==> config.mk <==
export PLATFORM = ihp-sg13g2
export DESIGN_NAME = rshift_arbiter
export DESIGN_NICKNAME = d
export VERILOG_FILES = /design/src/rtl/rshift_arbiter.sv
export SDC_FILE = /design/constraint.sdc
export NUM_CORES = 1
export LEC_CHECK = 0
export ABC_CLOCK_PERIOD_IN_PS = 1170
export BUFFER_PORTS_ARGS = -buffer_cell sg13g2_buf_2
export CORE_MARGIN = 25
export CORE_UTILIZATION = 45
export CTS_BUF_LIST = sg13g2_buf_8
export CTS_CLUSTER_DIAMETER = 40
export DETAILED_ROUTE_END_ITERATION = 12
export GPL_TIMING_DRIVEN = 0
export PLACE_DENSITY = 0.72
export SYNTH_ARGS = -nofsm -noshare
export SYNTH_HDL_FRONTEND = slang
export SYNTH_SLANG_ARGS = --single-unit
==> constraint.sdc <==
create_clock -name clk -period 1.17 [get_ports clk]
set_clock_uncertainty 0.1 [all_clocks]
set_input_delay 0.1755 -clock clk [delete_from_list [all_inputs] [get_ports clk]]
set_output_delay 0.1755 -clock clk [all_outputs]
set_load 0.1 [all_outputs]
==> src/rtl/rshift_arbiter.sv <==
// rshift_arbiter: two requesters share one iterative logical right shifter.
// A round-robin arbiter accepts one request at a time. The shifter moves the
// accepted operand right one bit per cycle and fills the vacated MSBs with zeros.
//
// Ports:
//   clk, rst           clock; asynchronous active-high reset
//   req0/data0/amt0    requester 0 request, operand and shift amount
//   req1/data1/amt1    requester 1 request, operand and shift amount
//   gnt0, gnt1         one-cycle pulse: that requester's operands were accepted
//   busy               high while an operation is in flight
//   done               one-cycle pulse: result/owner just updated
//   result             shifted operand, held until the next done
//   owner              requester ID that produced the current result
module rshift_arbiter #(
    parameter int unsigned DATA_W = 8,
    parameter int unsigned AMT_W  = 8
) (
    input  logic              clk,
    input  logic              rst,
    input  logic              req0,
    input  logic [DATA_W-1:0] data0,
    input  logic [AMT_W-1:0]  amt0,
    input  logic              req1,
    input  logic [DATA_W-1:0] data1,
    input  logic [AMT_W-1:0]  amt1,
    output logic              gnt0,
    output logic              gnt1,
    output logic              busy,
    output logic              done,
    output logic [DATA_W-1:0] result,
    output logic              owner
);

    localparam int unsigned CNT_W = $clog2(DATA_W + 1);

    typedef enum logic [1:0] {
        IDLE  = 2'd0,
        SHIFT = 2'd1,
        DONE  = 2'd2
    } state_t;

    state_t            state, state_n;
    logic [DATA_W-1:0] work, work_n;
    logic [DATA_W-1:0] result_n;
    logic [CNT_W-1:0]  count, count_n;
    logic              cur_id, cur_id_n;
    logic              last_owner, last_owner_n;
    logic              gnt0_n, gnt1_n, busy_n, done_n, owner_n;
    logic              pick;
    logic [DATA_W-1:0] pick_data;
    logic [AMT_W-1:0]  pick_amt;

    // State and registered outputs
    always_ff @(posedge clk or posedge rst) begin
        if (rst) begin
            state      <= IDLE;
            work       <= '0;
            count      <= '0;
            cur_id     <= 1'b0;
            last_owner <= 1'b1;   // requester 0 wins the first contention
            gnt0       <= 1'b0;
            gnt1       <= 1'b0;
            busy       <= 1'b0;
            done       <= 1'b0;
            result     <= '0;
            owner      <= 1'b0;
        end else begin
            state      <= state_n;
            work       <= work_n;
            count      <= count_n;
            cur_id     <= cur_id_n;
            last_owner <= last_owner_n;
            gnt0       <= gnt0_n;
            gnt1       <= gnt1_n;
            busy       <= busy_n;
            done       <= done_n;
            result     <= result_n;
            owner      <= owner_n;
        end
    end

    // Next-state, datapath and next-output logic
    always_comb begin
        state_n      = state;
        work_n       = work;
        count_n      = count;
        cur_id_n     = cur_id;
        last_owner_n = last_owner;
        gnt0_n       = 1'b0;
        gnt1_n       = 1'b0;
        done_n       = 1'b0;
        result_n     = result;
        owner_n      = owner;

        // Under contention, grant the requester that did not win last time
        pick      = (req0 && req1) ? ~last_owner : req1;
        pick_data = pick ? data1 : data0;
        pick_amt  = pick ? amt1  : amt0;

        unique case (state)
            IDLE: begin
                if (req0 || req1) begin
                    state_n      = SHIFT;
                    work_n       = pick_data;
                    // Clamp to DATA_W: any larger shift already gives zero
                    count_n      = (32'(pick_amt) >= DATA_W) ? CNT_W'(DATA_W)
                                                             : CNT_W'(pick_amt);
                    cur_id_n     = pick;
                    last_owner_n = pick;
                    gnt0_n       = ~pick;
                    gnt1_n       = pick;
                end
            end
            SHIFT: begin
                if (count != '0) begin
                    work_n  = work >> 1;
                    count_n = count - CNT_W'(1);
                end else begin
                    state_n  = DONE;
                    done_n   = 1'b1;
                    result_n = work;
                    owner_n  = cur_id;
                end
            end
            DONE: begin
                state_n = IDLE;
            end
            default: begin
                state_n = IDLE;
            end
        endcase

        busy_n = (state_n != IDLE);
    end

endmodule

## Word-level counts from Yosys, hierarchy flattened

Cells that the tools add are included.

- Flip-flop bits (word level): 29
- Memory bits (writable): 0
- Output and inout port bits: 13
- Memories: 0
- ROM bits: 0
- Bits of input ports: 36
- Bits in latches: 0
- Word-level logic and storage cells: 47

- Div/mod/pow operators: 0
- Add/subtract/negate cells: 1
- Shifts and indexed selects: 0
- Multiply operators: 0
- Bitwise gates (word level): 3
- Order comparisons: 1
- Equal/unequal tests: 3
- Reduce and logical (&&, ||, !) cells: 9
- Mux-type cells: 19

Operator list:

| kind | count |
|---|---|
| $mux 8 | 4 |
| $pmux 8 s2 | 1 |
| $mux 4 | 3 |
| $ge 8x4->1 const B | 1 |
| $pmux 4 s2 | 1 |
| $mux 1 | 7 |
| $mux 2 | 2 |
| $ne 2x2->1 const B | 2 |
| $pmux 2 s2 | 1 |
| $reduce_and 2->1 | 2 |
| $reduce_bool 2->1 | 2 |
| $reduce_bool 4->1 | 1 |
| $sub 4x1->4 const B | 1 |
| $not 1->1 | 3 |
| $reduce_and 3->1 | 1 |
| $eq 2x1->1 const B | 1 |
| $logic_not 2->1 | 1 |
| $logic_and 1x1->1 | 1 |
| $logic_or 1x1->1 | 1 |

## Longest topological paths before layout

Gate-level depths: netlist (run 1).

- Depth in word-level cells: 7
- Mapped depth: 5
- Mapped depth without buffers: 4

## Worst setup path before layout (run 1)

Ideal clock, no wire load.

- Path kind: register -> register
- Start point: reg done (netlist name)
- End point: reg work[0]
- Cell stages (with the launch flop): 6
- Arrival time: 1.050 ns
- Period minus slack after synthesis: 1.271 ns
- Path slack: -0.101 ns
- Path through: dfrbpq_1 > nor2_1 > nand2_2 > nand2_2 > buf_8 > mux2_1

RTL lines:

| item | RTL line | text |
|---|---|---|
| end signal, assigned | 69 | `work <= work_n;` |
| end, declared | 43 | `logic [DATA_W-1:0] work, work_n;` |

## Worst setup path in the final report (run 1)

- Start point: reg state[0]
- End point: reg work[6]

- Longest elaborated chain between the ends: 3
- Elaborated cells between the ends (all ways): 7

Ends and longest elaborated chain:

| item | RTL line | text |
|---|---|---|
| start, declared | 42 | `state_t state, state_n;` |
| start signal, assigned | 68 | `state <= state_n;` |
| $eq 2x1->1 or $logic_not 2->1 (tied branches) | 100 | `unique case (state)` |
| $ne 2x2->1 (no source line) or $reduce_bool 2->1 (tied branches) | -- |  |
| $reduce_and 3->1 (no source line) | -- |  |

Several ways; a longest one is shown, not always the timed one.
A chain may end at the register's enable or synchronous reset.

==> out/metrics.yaml, run 1 <==
post_synthesis_compound_gate_area_fraction_pct: 17.8
min_path_type: "in -> reg"
startpoint_type: "flip-flop"
first_pass_iters: 4
globalRoute.totalOverflow: 0
numClockSinks: 28
finalHoldViolCount: 0
detail_route.wirelength_mm: 6.52
initial_core_util_pct: 48.5
cell_count_of_the_worst_reg_to_reg_path: 7
synth_comb_area_leader: "compound AO/OA/AOI/OAI gates"
die_extent_in_x_um: 127
timing.critical_path.max_delay_family: "buffers and inverters"
grt_start_max_net_pins: 9
yosys.area.top_type: "dfrbpq_1"
dieArea_um2: 16000
maxSlewHeadroom_pct: 90.1
die_h_um: 127
peak_ir_drop_on_the_vdd_network_mv: 19.3
placementRows: 19
design.portCount: 49
critical_path.cell_chain: "nor2b_2 -> buf_4 -> buf_8 -> buf_8 -> buf_4 -> a22oi_1 -> mux2_1"
leakage_nw: 146
period_needed_ns: 1.13
vias_per_cell: 6.11
yosys_register_bits: 28
gp_congestion: 0.534
cts_buffers: 5
final_cells: 228
setup.worst_path.class: "reg -> reg"
layout-drive-gt1-share_pct: 35.5
r2r-end: "work[6]$_DFFE_PP0P_"
drv_fanout: 0
synth_ff_type: "dfrbpq_1"
path_max_fanout: 8
timing.fmax_ghz: 0.885
maximum_root_to_sink_buffer_count: 2
cp_slowest_stage_delay_ns: 0.20
detailed_route_wire_length_per_cell_um: 28.6
tap_cells: 0
syn_area_um2: 2640
post-route-period-util_pct: 96.6
cp.arrival_ns: 1.06
pwr_density_cell_nw_per_um2: 1460
critical-path-slowest-cell: "dfrbpq_2"
worst_hold_path.endpoint: "count[0]$_DFFE_PP0P_"
tritoncts_clock_tree: "done"
grt_antenna_before_repair: 0
hold_path_startpoint: "amt0[0]"
port_buffers: 48
whs_path_depth: 3
synthesis.yosys.warnings: 1
gr-usage-all-layers_pct: 5.66
number_of_global_route_vias_before_repair: 1447
cp-end-kind: "flip-flop"
setup_violations: 0
final_nets: 263
maxCapViolCount: 0
ff2ff_setup_slack_ns: 0.04
worstPathRequired_ns: 1.10
postLayoutCellArea_um2: 3450
via_count: 1392
postRouteAntennaNets: 0
cp_num_buf_inv: 4
cts_max_level: 2
synth_cell_type_count: 27
outcome: "finished clean"
total_power_mw: 5.03
finalMaxSlewViolations: 0
synth_simple_gate_area_share_pct: 16.7
yosys.area_share.xor_xnor_pct: 0
fp.coreArea_um2: 5450
worst_setup_hold_path_clk_slew_ns: 0.03
largestRegisters: "result (8), work (8), count (4)"
dp.final_hpwl_mm: 5.15
timing_worst_slew_pin_value_ns: 0.249
grt_first_pass_wirelength_mm: 9.83
n_antenna_cell: 0
post_synth_mux_area_share_pct: 6.87
cts_root_buf: "buf_8"
placed_cell_area_um2: 3170
drt-initial-drc-count: 105
synth_top_cells_by_area: "dfrbpq_1, mux2_1, o21ai_1, a21oi_1, and2_1"
synth.yosys.seq_area_share_pct: 51.9
area_growth_pct: 30.5
timing.rr.start: "state[0]$_DFF_PP0_"
synth.avg_cell_area_um2: 17.4
postSynthCellCount: 152
postSynthNetCount: 188
synth_top_cell_area_share_pct: 51.9
placedCellCount: 213
detail_route.drc_violations: 0
clk_latency_ns: 0.15
[layout make-up]
cell class,instances,area [µm²]
inverter,14,78.0
multi-input combinational,103,1100
clock buffer,5,118
fill,303,2000
sequential,28,1380
timing repair buffer,68,648
clock inverter,3,16.3
buffer,7,99.8
[cells in the final DEF, fill, tap and decap left out, types with 4 or more instances in the layout]
cell and n:
o21ai_1 19, a21oi_1 12, buf_4 4, a22oi_1 9, mux2_1 10, buf_1 15, buf_2 51, buf_8 10
inv_1 16, and2_1 11, nand2_1 8, dfrbpq_2 6, dfrbpq_1 22
[power breakdown]
part / switching [mW] / internal, mW
combinational: 1.39 / 0.954
clock: 0.236 / 0.324
sequential: 0.173 / 1.95
[repair_timing]
action                                  in CTS  in global routing
hold buffers                                 0                  0
resized for setup                           12                 11
setup buffers                                3                  4
pin swaps                                    4                  6
endpoints found under the setup margin      17                 11
[per-stage QoR]
stage          setup TNS (ns)  hold slack, ns  utilization, %  setup slack [ns]
3_3_place_gp           -0.856           0.173            56.5           -0.0352
2_1_floorplan               0           0.190               -            0.0458
3_5_place_dp            -3.77           0.176            58.3            -0.321
4_1_cts                     0           0.113            61.9           0.00447
6_report                    0           0.124            63.3            0.0401
5_1_grt               -0.0109           0.149            63.3          -0.00882
[synth_stat cells, types with 4 or more instances]
cell type	count
nor2_1	4
and2_1	11
o21ai_1	19
a21oi_1	13
a22oi_1	9
nand2_1	8
mux2_1	10
dfrbpq_1	28
nor2b_1	4
inv_1	13
[worst max-delay path by stage]
stage,from,endpoint,slack (ns),depth (start not counted)
after detailed placement,state[0]$_DFF_PP0_,work[5]$_DFFE_PP0P_,-0.32,7
after CTS,count[2]$_DFFE_PP0P_,work[2]$_DFFE_PP0P_,0.004,6
after global placement,rst,work[2]$_DFFE_PP0P_,-0.04,2
after global routing,state[0]$_DFF_PP0_,work[2]$_DFFE_PP0P_,-0.009,7
final,state[0]$_DFF_PP0_,work[6]$_DFFE_PP0P_,0.04,7
after floorplan,done$_DFF_PP0_,work[0]$_DFFE_PP0P_,0.05,5
[routing by layer]
layer	part of all wire [%]	routed length (µm)	GRT usage (%)	vias up
Metal3	43	2830	8.97	48
Metal4	3.1	201	0	0
Metal5	0	0	0	-
Metal2	54	3490	14.3	634
Metal1	-	-	-	710
[kinds of logic after synthesis]
| family | Yosys count |
|---|---|
| simple gates | 46 |
| compound gates | 47 |
| flops | 28 |
| buf+inv | 21 |
| mux | 10 |
[worst min-delay path, cell delays in order]
cell and delay, ns:
buf_2 0.06, nand3_1 0.04, a221oi_1 0.07
Power figures use the tool's default switching activity.
==> run 2, diff against run 1 <==
--- a/config.mk
+++ b/config.mk
@@ -7,13 +7,14 @@
 export LEC_CHECK = 0
 export ABC_CLOCK_PERIOD_IN_PS = 1170
 export BUFFER_PORTS_ARGS = -buffer_cell sg13g2_buf_2
-export CORE_MARGIN = 25
+export CORE_MARGIN = 18
 export CORE_UTILIZATION = 45
 export CTS_BUF_LIST = sg13g2_buf_8
 export CTS_CLUSTER_DIAMETER = 40
 export DETAILED_ROUTE_END_ITERATION = 12
 export GPL_TIMING_DRIVEN = 0
 export PLACE_DENSITY = 0.72
+export SETUP_SLACK_MARGIN = 0.1
 export SYNTH_ARGS = -nofsm -noshare
 export SYNTH_HDL_FRONTEND = slang
 export SYNTH_SLANG_ARGS = --single-unit
==> run 2 against run 1 <==
- clock-buffer cell count did not move
- utilization rose by 0.92 points
- cell area rose by 7.5%
- worst setup slack improved by 0.018 ns
- wire length rose by 0.38%
- die area fell by 21%
- fmax rose by 1.6%
- combinational power rose by 21%
- critical path depth fell by 1
- clock power fell by 0.7%
- global-route usage rose by 1.4 points
- largest cell class unchanged
- largest power group unchanged
==> out/metrics.yaml, run 2 (synthesis results as in run 1) <==
detail_route.drc_violations: 0
die_extent_in_x_um: 113
cp-end-kind: "flip-flop"
finalMaxSlewViolations: 0
placedCellCount: 213
final_nets: 274
startpoint_type: "flip-flop"
placementRows: 20
clk_latency_ns: 0.14
numClockSinks: 28
area_growth_pct: 40.2
peak_ir_drop_on_the_vdd_network_mv: 6.77
gp_congestion: 0.542
dp.final_hpwl_mm: 4.77
util_after_layout_pct: 64.2
dieArea_um2: 12700
post_cts_hold_fix_bufs: 0
vias_per_cell: 5.95
outcome: "finished clean"
maxSlewHeadroom_pct: 90.1
cts_max_level: 2
mostFrequentLayoutCells: "buf_2, dfrbpq_1, o21ai_1, buf_1, inv_1"
port_buffers: 48
timing.critical_path.to: "work[3]$_DFFE_PP0P_"
worst_setup_hold_path_clk_slew_ns: 0.03
initial_core_util_pct: 45.8
number_of_global_route_vias_before_repair: 1451
detail_route.wirelength_mm: 6.54
timing_worst_slew_pin_value_ns: 0.249
timing.critical_path.from: "count[1]$_DFFE_PP0P_"
timing.fmax_ghz: 0.899
cp.arrival_ns: 1.04
setup.worst_path.class: "reg -> reg"
detailed_route_wire_length_per_cell_um: 27.4
cell_count_of_the_worst_reg_to_reg_path: 6
top_signal_layer_used: "Metal4"
setup_violations: 0
timing.rr.start: "count[1]$_DFFE_PP0P_"
cts_root_buf: "buf_8"
grt_first_pass_wirelength_mm: 9.84
maxCapViolCount: 0
critical-path-slowest-cell: "dfrbpq_2"
via_count: 1422
leakage_nw: 163
n_antenna_cell: 0
die_h_um: 113
path_max_fanout: 8
ff2ff_setup_slack_ns: 0.06
layout.cells.most_common: "buf_2"
worst-path-stages: 6
maximum_root_to_sink_buffer_count: 2
cp_slowest_stage_delay_ns: 0.20
pwr_density_cell_nw_per_um2: 1490
first_pass_iters: 4
postRouteAntennaNets: 0
setup-tns-final_ns: 0
finalHoldViolCount: 0
gr-usage-all-layers_pct: 7.04
detailroute.wirelength.metal3_mm: 2.48
timing.critical_path.max_delay_family: "simple AND/OR/NAND/NOR gates"
drt-initial-drc-count: 68
fp.coreArea_um2: 5770
wl_metal4_um: 555
worstPathRequired_ns: 1.10
largestRegisters: "result (8), work (8), count (4)"
whs_path_depth: 3
tritoncts_clock_tree: "done"
post-route-period-util_pct: 95.1
final_cells: 239
grt_setup_unrepaired: "true"
grt_antenna_before_repair: 0
cp_num_buf_inv: 2
grt_start_max_net_pins: 9
drv_fanout: 0
min_path_type: "in -> reg"
period_needed_ns: 1.11
r2r-end: "work[3]$_DFFE_PP0P_"
metal2_length_mm: 3.51
globalRoute.totalOverflow: 0
cts_buffers: 5
layout-drive-gt1-share_pct: 36.8
design.portCount: 49
critical_path.cell_chain: "nor4_2 -> nand2b_2 -> nand2_2 -> buf_8 -> buf_16 -> mux2_1"
tap_cells: 0
-- run 2: how the worst min path moves through the flow --
stage                          startpoint               endpoint  slack (ns)
floorplan             work[1]$_DFFE_PP0P_  result[1]$_DFFE_PP0P_        0.19
global placement    result[5]$_DFFE_PP0P_  result[5]$_DFFE_PP0P_        0.17
detailed placement  result[6]$_DFFE_PP0P_  result[6]$_DFFE_PP0P_        0.18
CTS                               amt0[0]   count[0]$_DFFE_PP0P_        0.13
global route                      amt0[0]   count[0]$_DFFE_PP0P_        0.12
finish                            amt0[0]   count[0]$_DFFE_PP0P_        0.13
-- run 2: timing repair --
item / CTS / global route
pin swaps: 5 / 6
endpoints found under the hold margin: 0 / 0
setup buffers: 11 / 7
endpoints found under the setup margin: 26 / 30
resized for setup: 24 / 13
-- run 2: metal layers --
layer	GRT usage, %	vias up
Metal5	0	-
Metal3	9.65	69
Metal2	19.2	626
Metal4	0.652	0
Metal1	-	727
-- run 2: area by class of cell --
cell class,count,area [µm²]
multi-input combinational,103,1110
clock inverter,3,16.3
sequential,28,1380
inverter,14,78.0
fill,277,2060
timing repair buffer,79,856
clock buffer,5,118
buffer,7,145
-- run 2: where the power goes --
part | switching [mW] | internal, mW
clock | 0.232 | 0.324
combinational | 1.52 | 1.32
sequential | 0.181 | 1.95
total | 1.93 | 3.60
-- run 2: tightest hold or removal path: cells and delay by family --
family	cells	cell delay, ns
buffers and inverters	1	0.06
and+or+nand+nor	1	0.04
AOI/OAI and AO/OA	1	0.06
-- run 2: through the flow --
step	hold WS [ns]	setup slack (ns)	total power, mW	cell area [µm²]
floorplan	0.190	0.104	3.76	2650
global placement	0.173	-0.0327	4.14	3090
detailed placement	0.176	-0.254	4.27	3180
CTS	0.126	0.0922	5.25	3550
global route	0.120	-0.0391	5.79	3710
finish	0.127	0.0579	5.53	3710
==> run 3, diff against run 2 <==
--- a/config.mk
+++ b/config.mk
@@ -6,14 +6,13 @@
 export NUM_CORES = 1
 export LEC_CHECK = 0
 export ABC_CLOCK_PERIOD_IN_PS = 1170
-export BUFFER_PORTS_ARGS = -buffer_cell sg13g2_buf_2
 export CORE_MARGIN = 18
 export CORE_UTILIZATION = 45
 export CTS_BUF_LIST = sg13g2_buf_8
 export CTS_CLUSTER_DIAMETER = 40
 export DETAILED_ROUTE_END_ITERATION = 12
+export DONT_BUFFER_PORTS = 1
 export GPL_TIMING_DRIVEN = 0
-export PLACE_DENSITY = 0.72
 export SETUP_SLACK_MARGIN = 0.1
 export SYNTH_ARGS = -nofsm -noshare
 export SYNTH_HDL_FRONTEND = slang
==> run 3 against run 2 <==
- the run now ends with negative setup slack unresolved
- fmax is 7.6% lower
- combinational power is 26% lower
- sequential share of layout area is 4.4 points higher
- via count is 12% lower
- register-to-register slack worse by 0.09 ns
- worst setup slack worse by 0.091 ns
- worst hold slack worse by 0.077 ns
- flip-flop and latch count stayed put
- clock power is 2% higher
- non-clock buffer count is 53 lower
- critical path type unchanged
==> out/metrics.yaml, run 3 (synthesis results as in run 1) <==
total_power_mw: 5.45
post-route-period-util_pct: 103
placed_cell_area_um2: 2750
period_needed_ns: 1.20
worst_setup_hold_path_clk_slew_ns: 0.03
globalRoute.totalOverflow: 0
die_extent_in_x_um: 113
violations: "negative setup slack"
final_nets: 221
vias_per_cell: 6.74
setup_violations: 17
peak_ir_drop_on_the_vdd_network_mv: 12.9
gr-usage-all-layers_pct: 6.80
finalHoldWorstSlack_ns: 0.0504
leakage_nw: 180
placementRows: 20
metal2_length_mm: 2.98
area_growth_pct: 24.9
cp.arrival_ns: 1.11
outcome: "finished with violations"
grt_start_max_net_pins: 9
maxSlewHeadroom_pct: 81.9
postLayoutCellArea_um2: 3300
dp.final_hpwl_mm: 4.45
fp.coreArea_um2: 5770
drt-initial-drc-count: 75
design.portCount: 49
numClockSinks: 28
cp-end-kind: "flip-flop"
detailroute.wirelength.metal3_mm: 2.58
port_buffers: 0
via_count: 1254
startpoint_type: "flip-flop"
first_pass_iters: 4
worstPathRequired_ns: 1.08
setup.worst_path.class: "reg -> reg"
initial_core_util_pct: 45.8
timing.fmax_ghz: 0.831
largestRegisters: "result (8), work (8), count (4)"
maximum_root_to_sink_buffer_count: 2
clk_latency_ns: 0.15
number_of_global_route_vias_before_repair: 1279
finalMaxSlewViolations: 0
drv_fanout: 0
tap_cells: 0
grt_first_pass_wirelength_mm: 9.03
layout-drive-gt1-share_pct: 20.4
detail_route.drc_violations: 0
cts_max_level: 2
n_antenna_cell: 0
postRouteAntennaNets: 0
die_h_um: 113
maxCapViolCount: 0
detailed_route_wire_length_per_cell_um: 31.8
num-fill-cells: 310
wl_metal4_um: 352
timing_worst_slew_pin_value_ns: 0.453
path_max_fanout: 5
worst_slack_ns: -0.0334
grt_antenna_before_repair: 0
min_path_type: "in -> reg"
mostFrequentLayoutCells: "dfrbpq_1, o21ai_1, inv_1, buf_1"
ff2ff_setup_slack_ns: -0.03
cts_buffers: 5
grt_setup_unrepaired: "true"
layout.cells.most_common: "dfrbpq_1"
finalHoldViolCount: 0
cts_root_buf: "buf_8"
detail_route.wirelength_mm: 5.91
pwr_density_cell_nw_per_um2: 1650
dieArea_um2: 12700
gp_congestion: 0.562
tritoncts_clock_tree: "done"
## run 3: power by group
group,internal (mW),switching [mW]
clock,0.324,0.241
combinational,1.30,0.806
sequential,1.94,0.837
## run 3: layer usage
layer / global-route usage (%) / part of all wire (%)
Metal4: 0.345 / 6.0
Metal5: 0 / 0
Metal2: 17.2 / 50
Metal3: 10.5 / 44
## run 3: worst paths after layout
kind,from,endpoint,cells past startpoint
max,done$_DFF_PP0_,count[0]$_DFFE_PP0P_,7
min,amt0[0],count[0]$_DFFE_PP0P_,2
max reg2reg,done$_DFF_PP0_,count[0]$_DFFE_PP0P_,7
min reg2reg,cur_id$_DFFE_PP0P_,cur_id$_DFFE_PP0P_,1
max in group asynchronous,rst,work[4]$_DFFE_PP0P_,4
min in group asynchronous,rst,work[2]$_DFFE_PP0P_,2
## run 3: layout make-up
cell class	instances	area, µm²	area share (%)
multi-input cells	103	1120	33.9
clock buffers	5	118	3.58
flip-flops and latches	28	1370	41.6
inverters	14	79.8	2.42
plain buffers	7	145	4.40
clock inverters	3	16.3	0.495
repair buffers	26	448	13.6
## run 3: worst max-delay path: stages (launching register included)
cell	delay (ns)
dfrbpq_2	0.32
nor2b_2	0.12
buf_2	0.11
nand2b_1	0.08
buf_1	0.09
buf_1	0.06
buf_1	0.07
a221oi_1	0.11
## run 3: repair_timing
| action | CTS | global route |
|---|---|---|
| gates resized for setup | 31 | 8 |
| setup endpoints to repair | 29 | 24 |
| pin swaps | 8 | 6 |
| hold buffers | 0 | 0 |
| hold endpoints to repair | 0 | 0 |
| setup buffers | 12 | 1 |
## run 3: stage by stage
stage | std cells | TNS [ns] | utilization (%) | worst slack (ns)
after floorplan | 152 | 0 | - | 0.104
after global placement | 152 | -0.00369 | 45.9 | -0.00369
after detailed placement | 165 | -4.15 | 47.6 | -0.356
after CTS | 185 | -0.333 | 55.9 | -0.0405
after global routing | 186 | -1.45 | 57.2 | -0.105
final | 186 | -0.353 | 57.2 | -0.0334
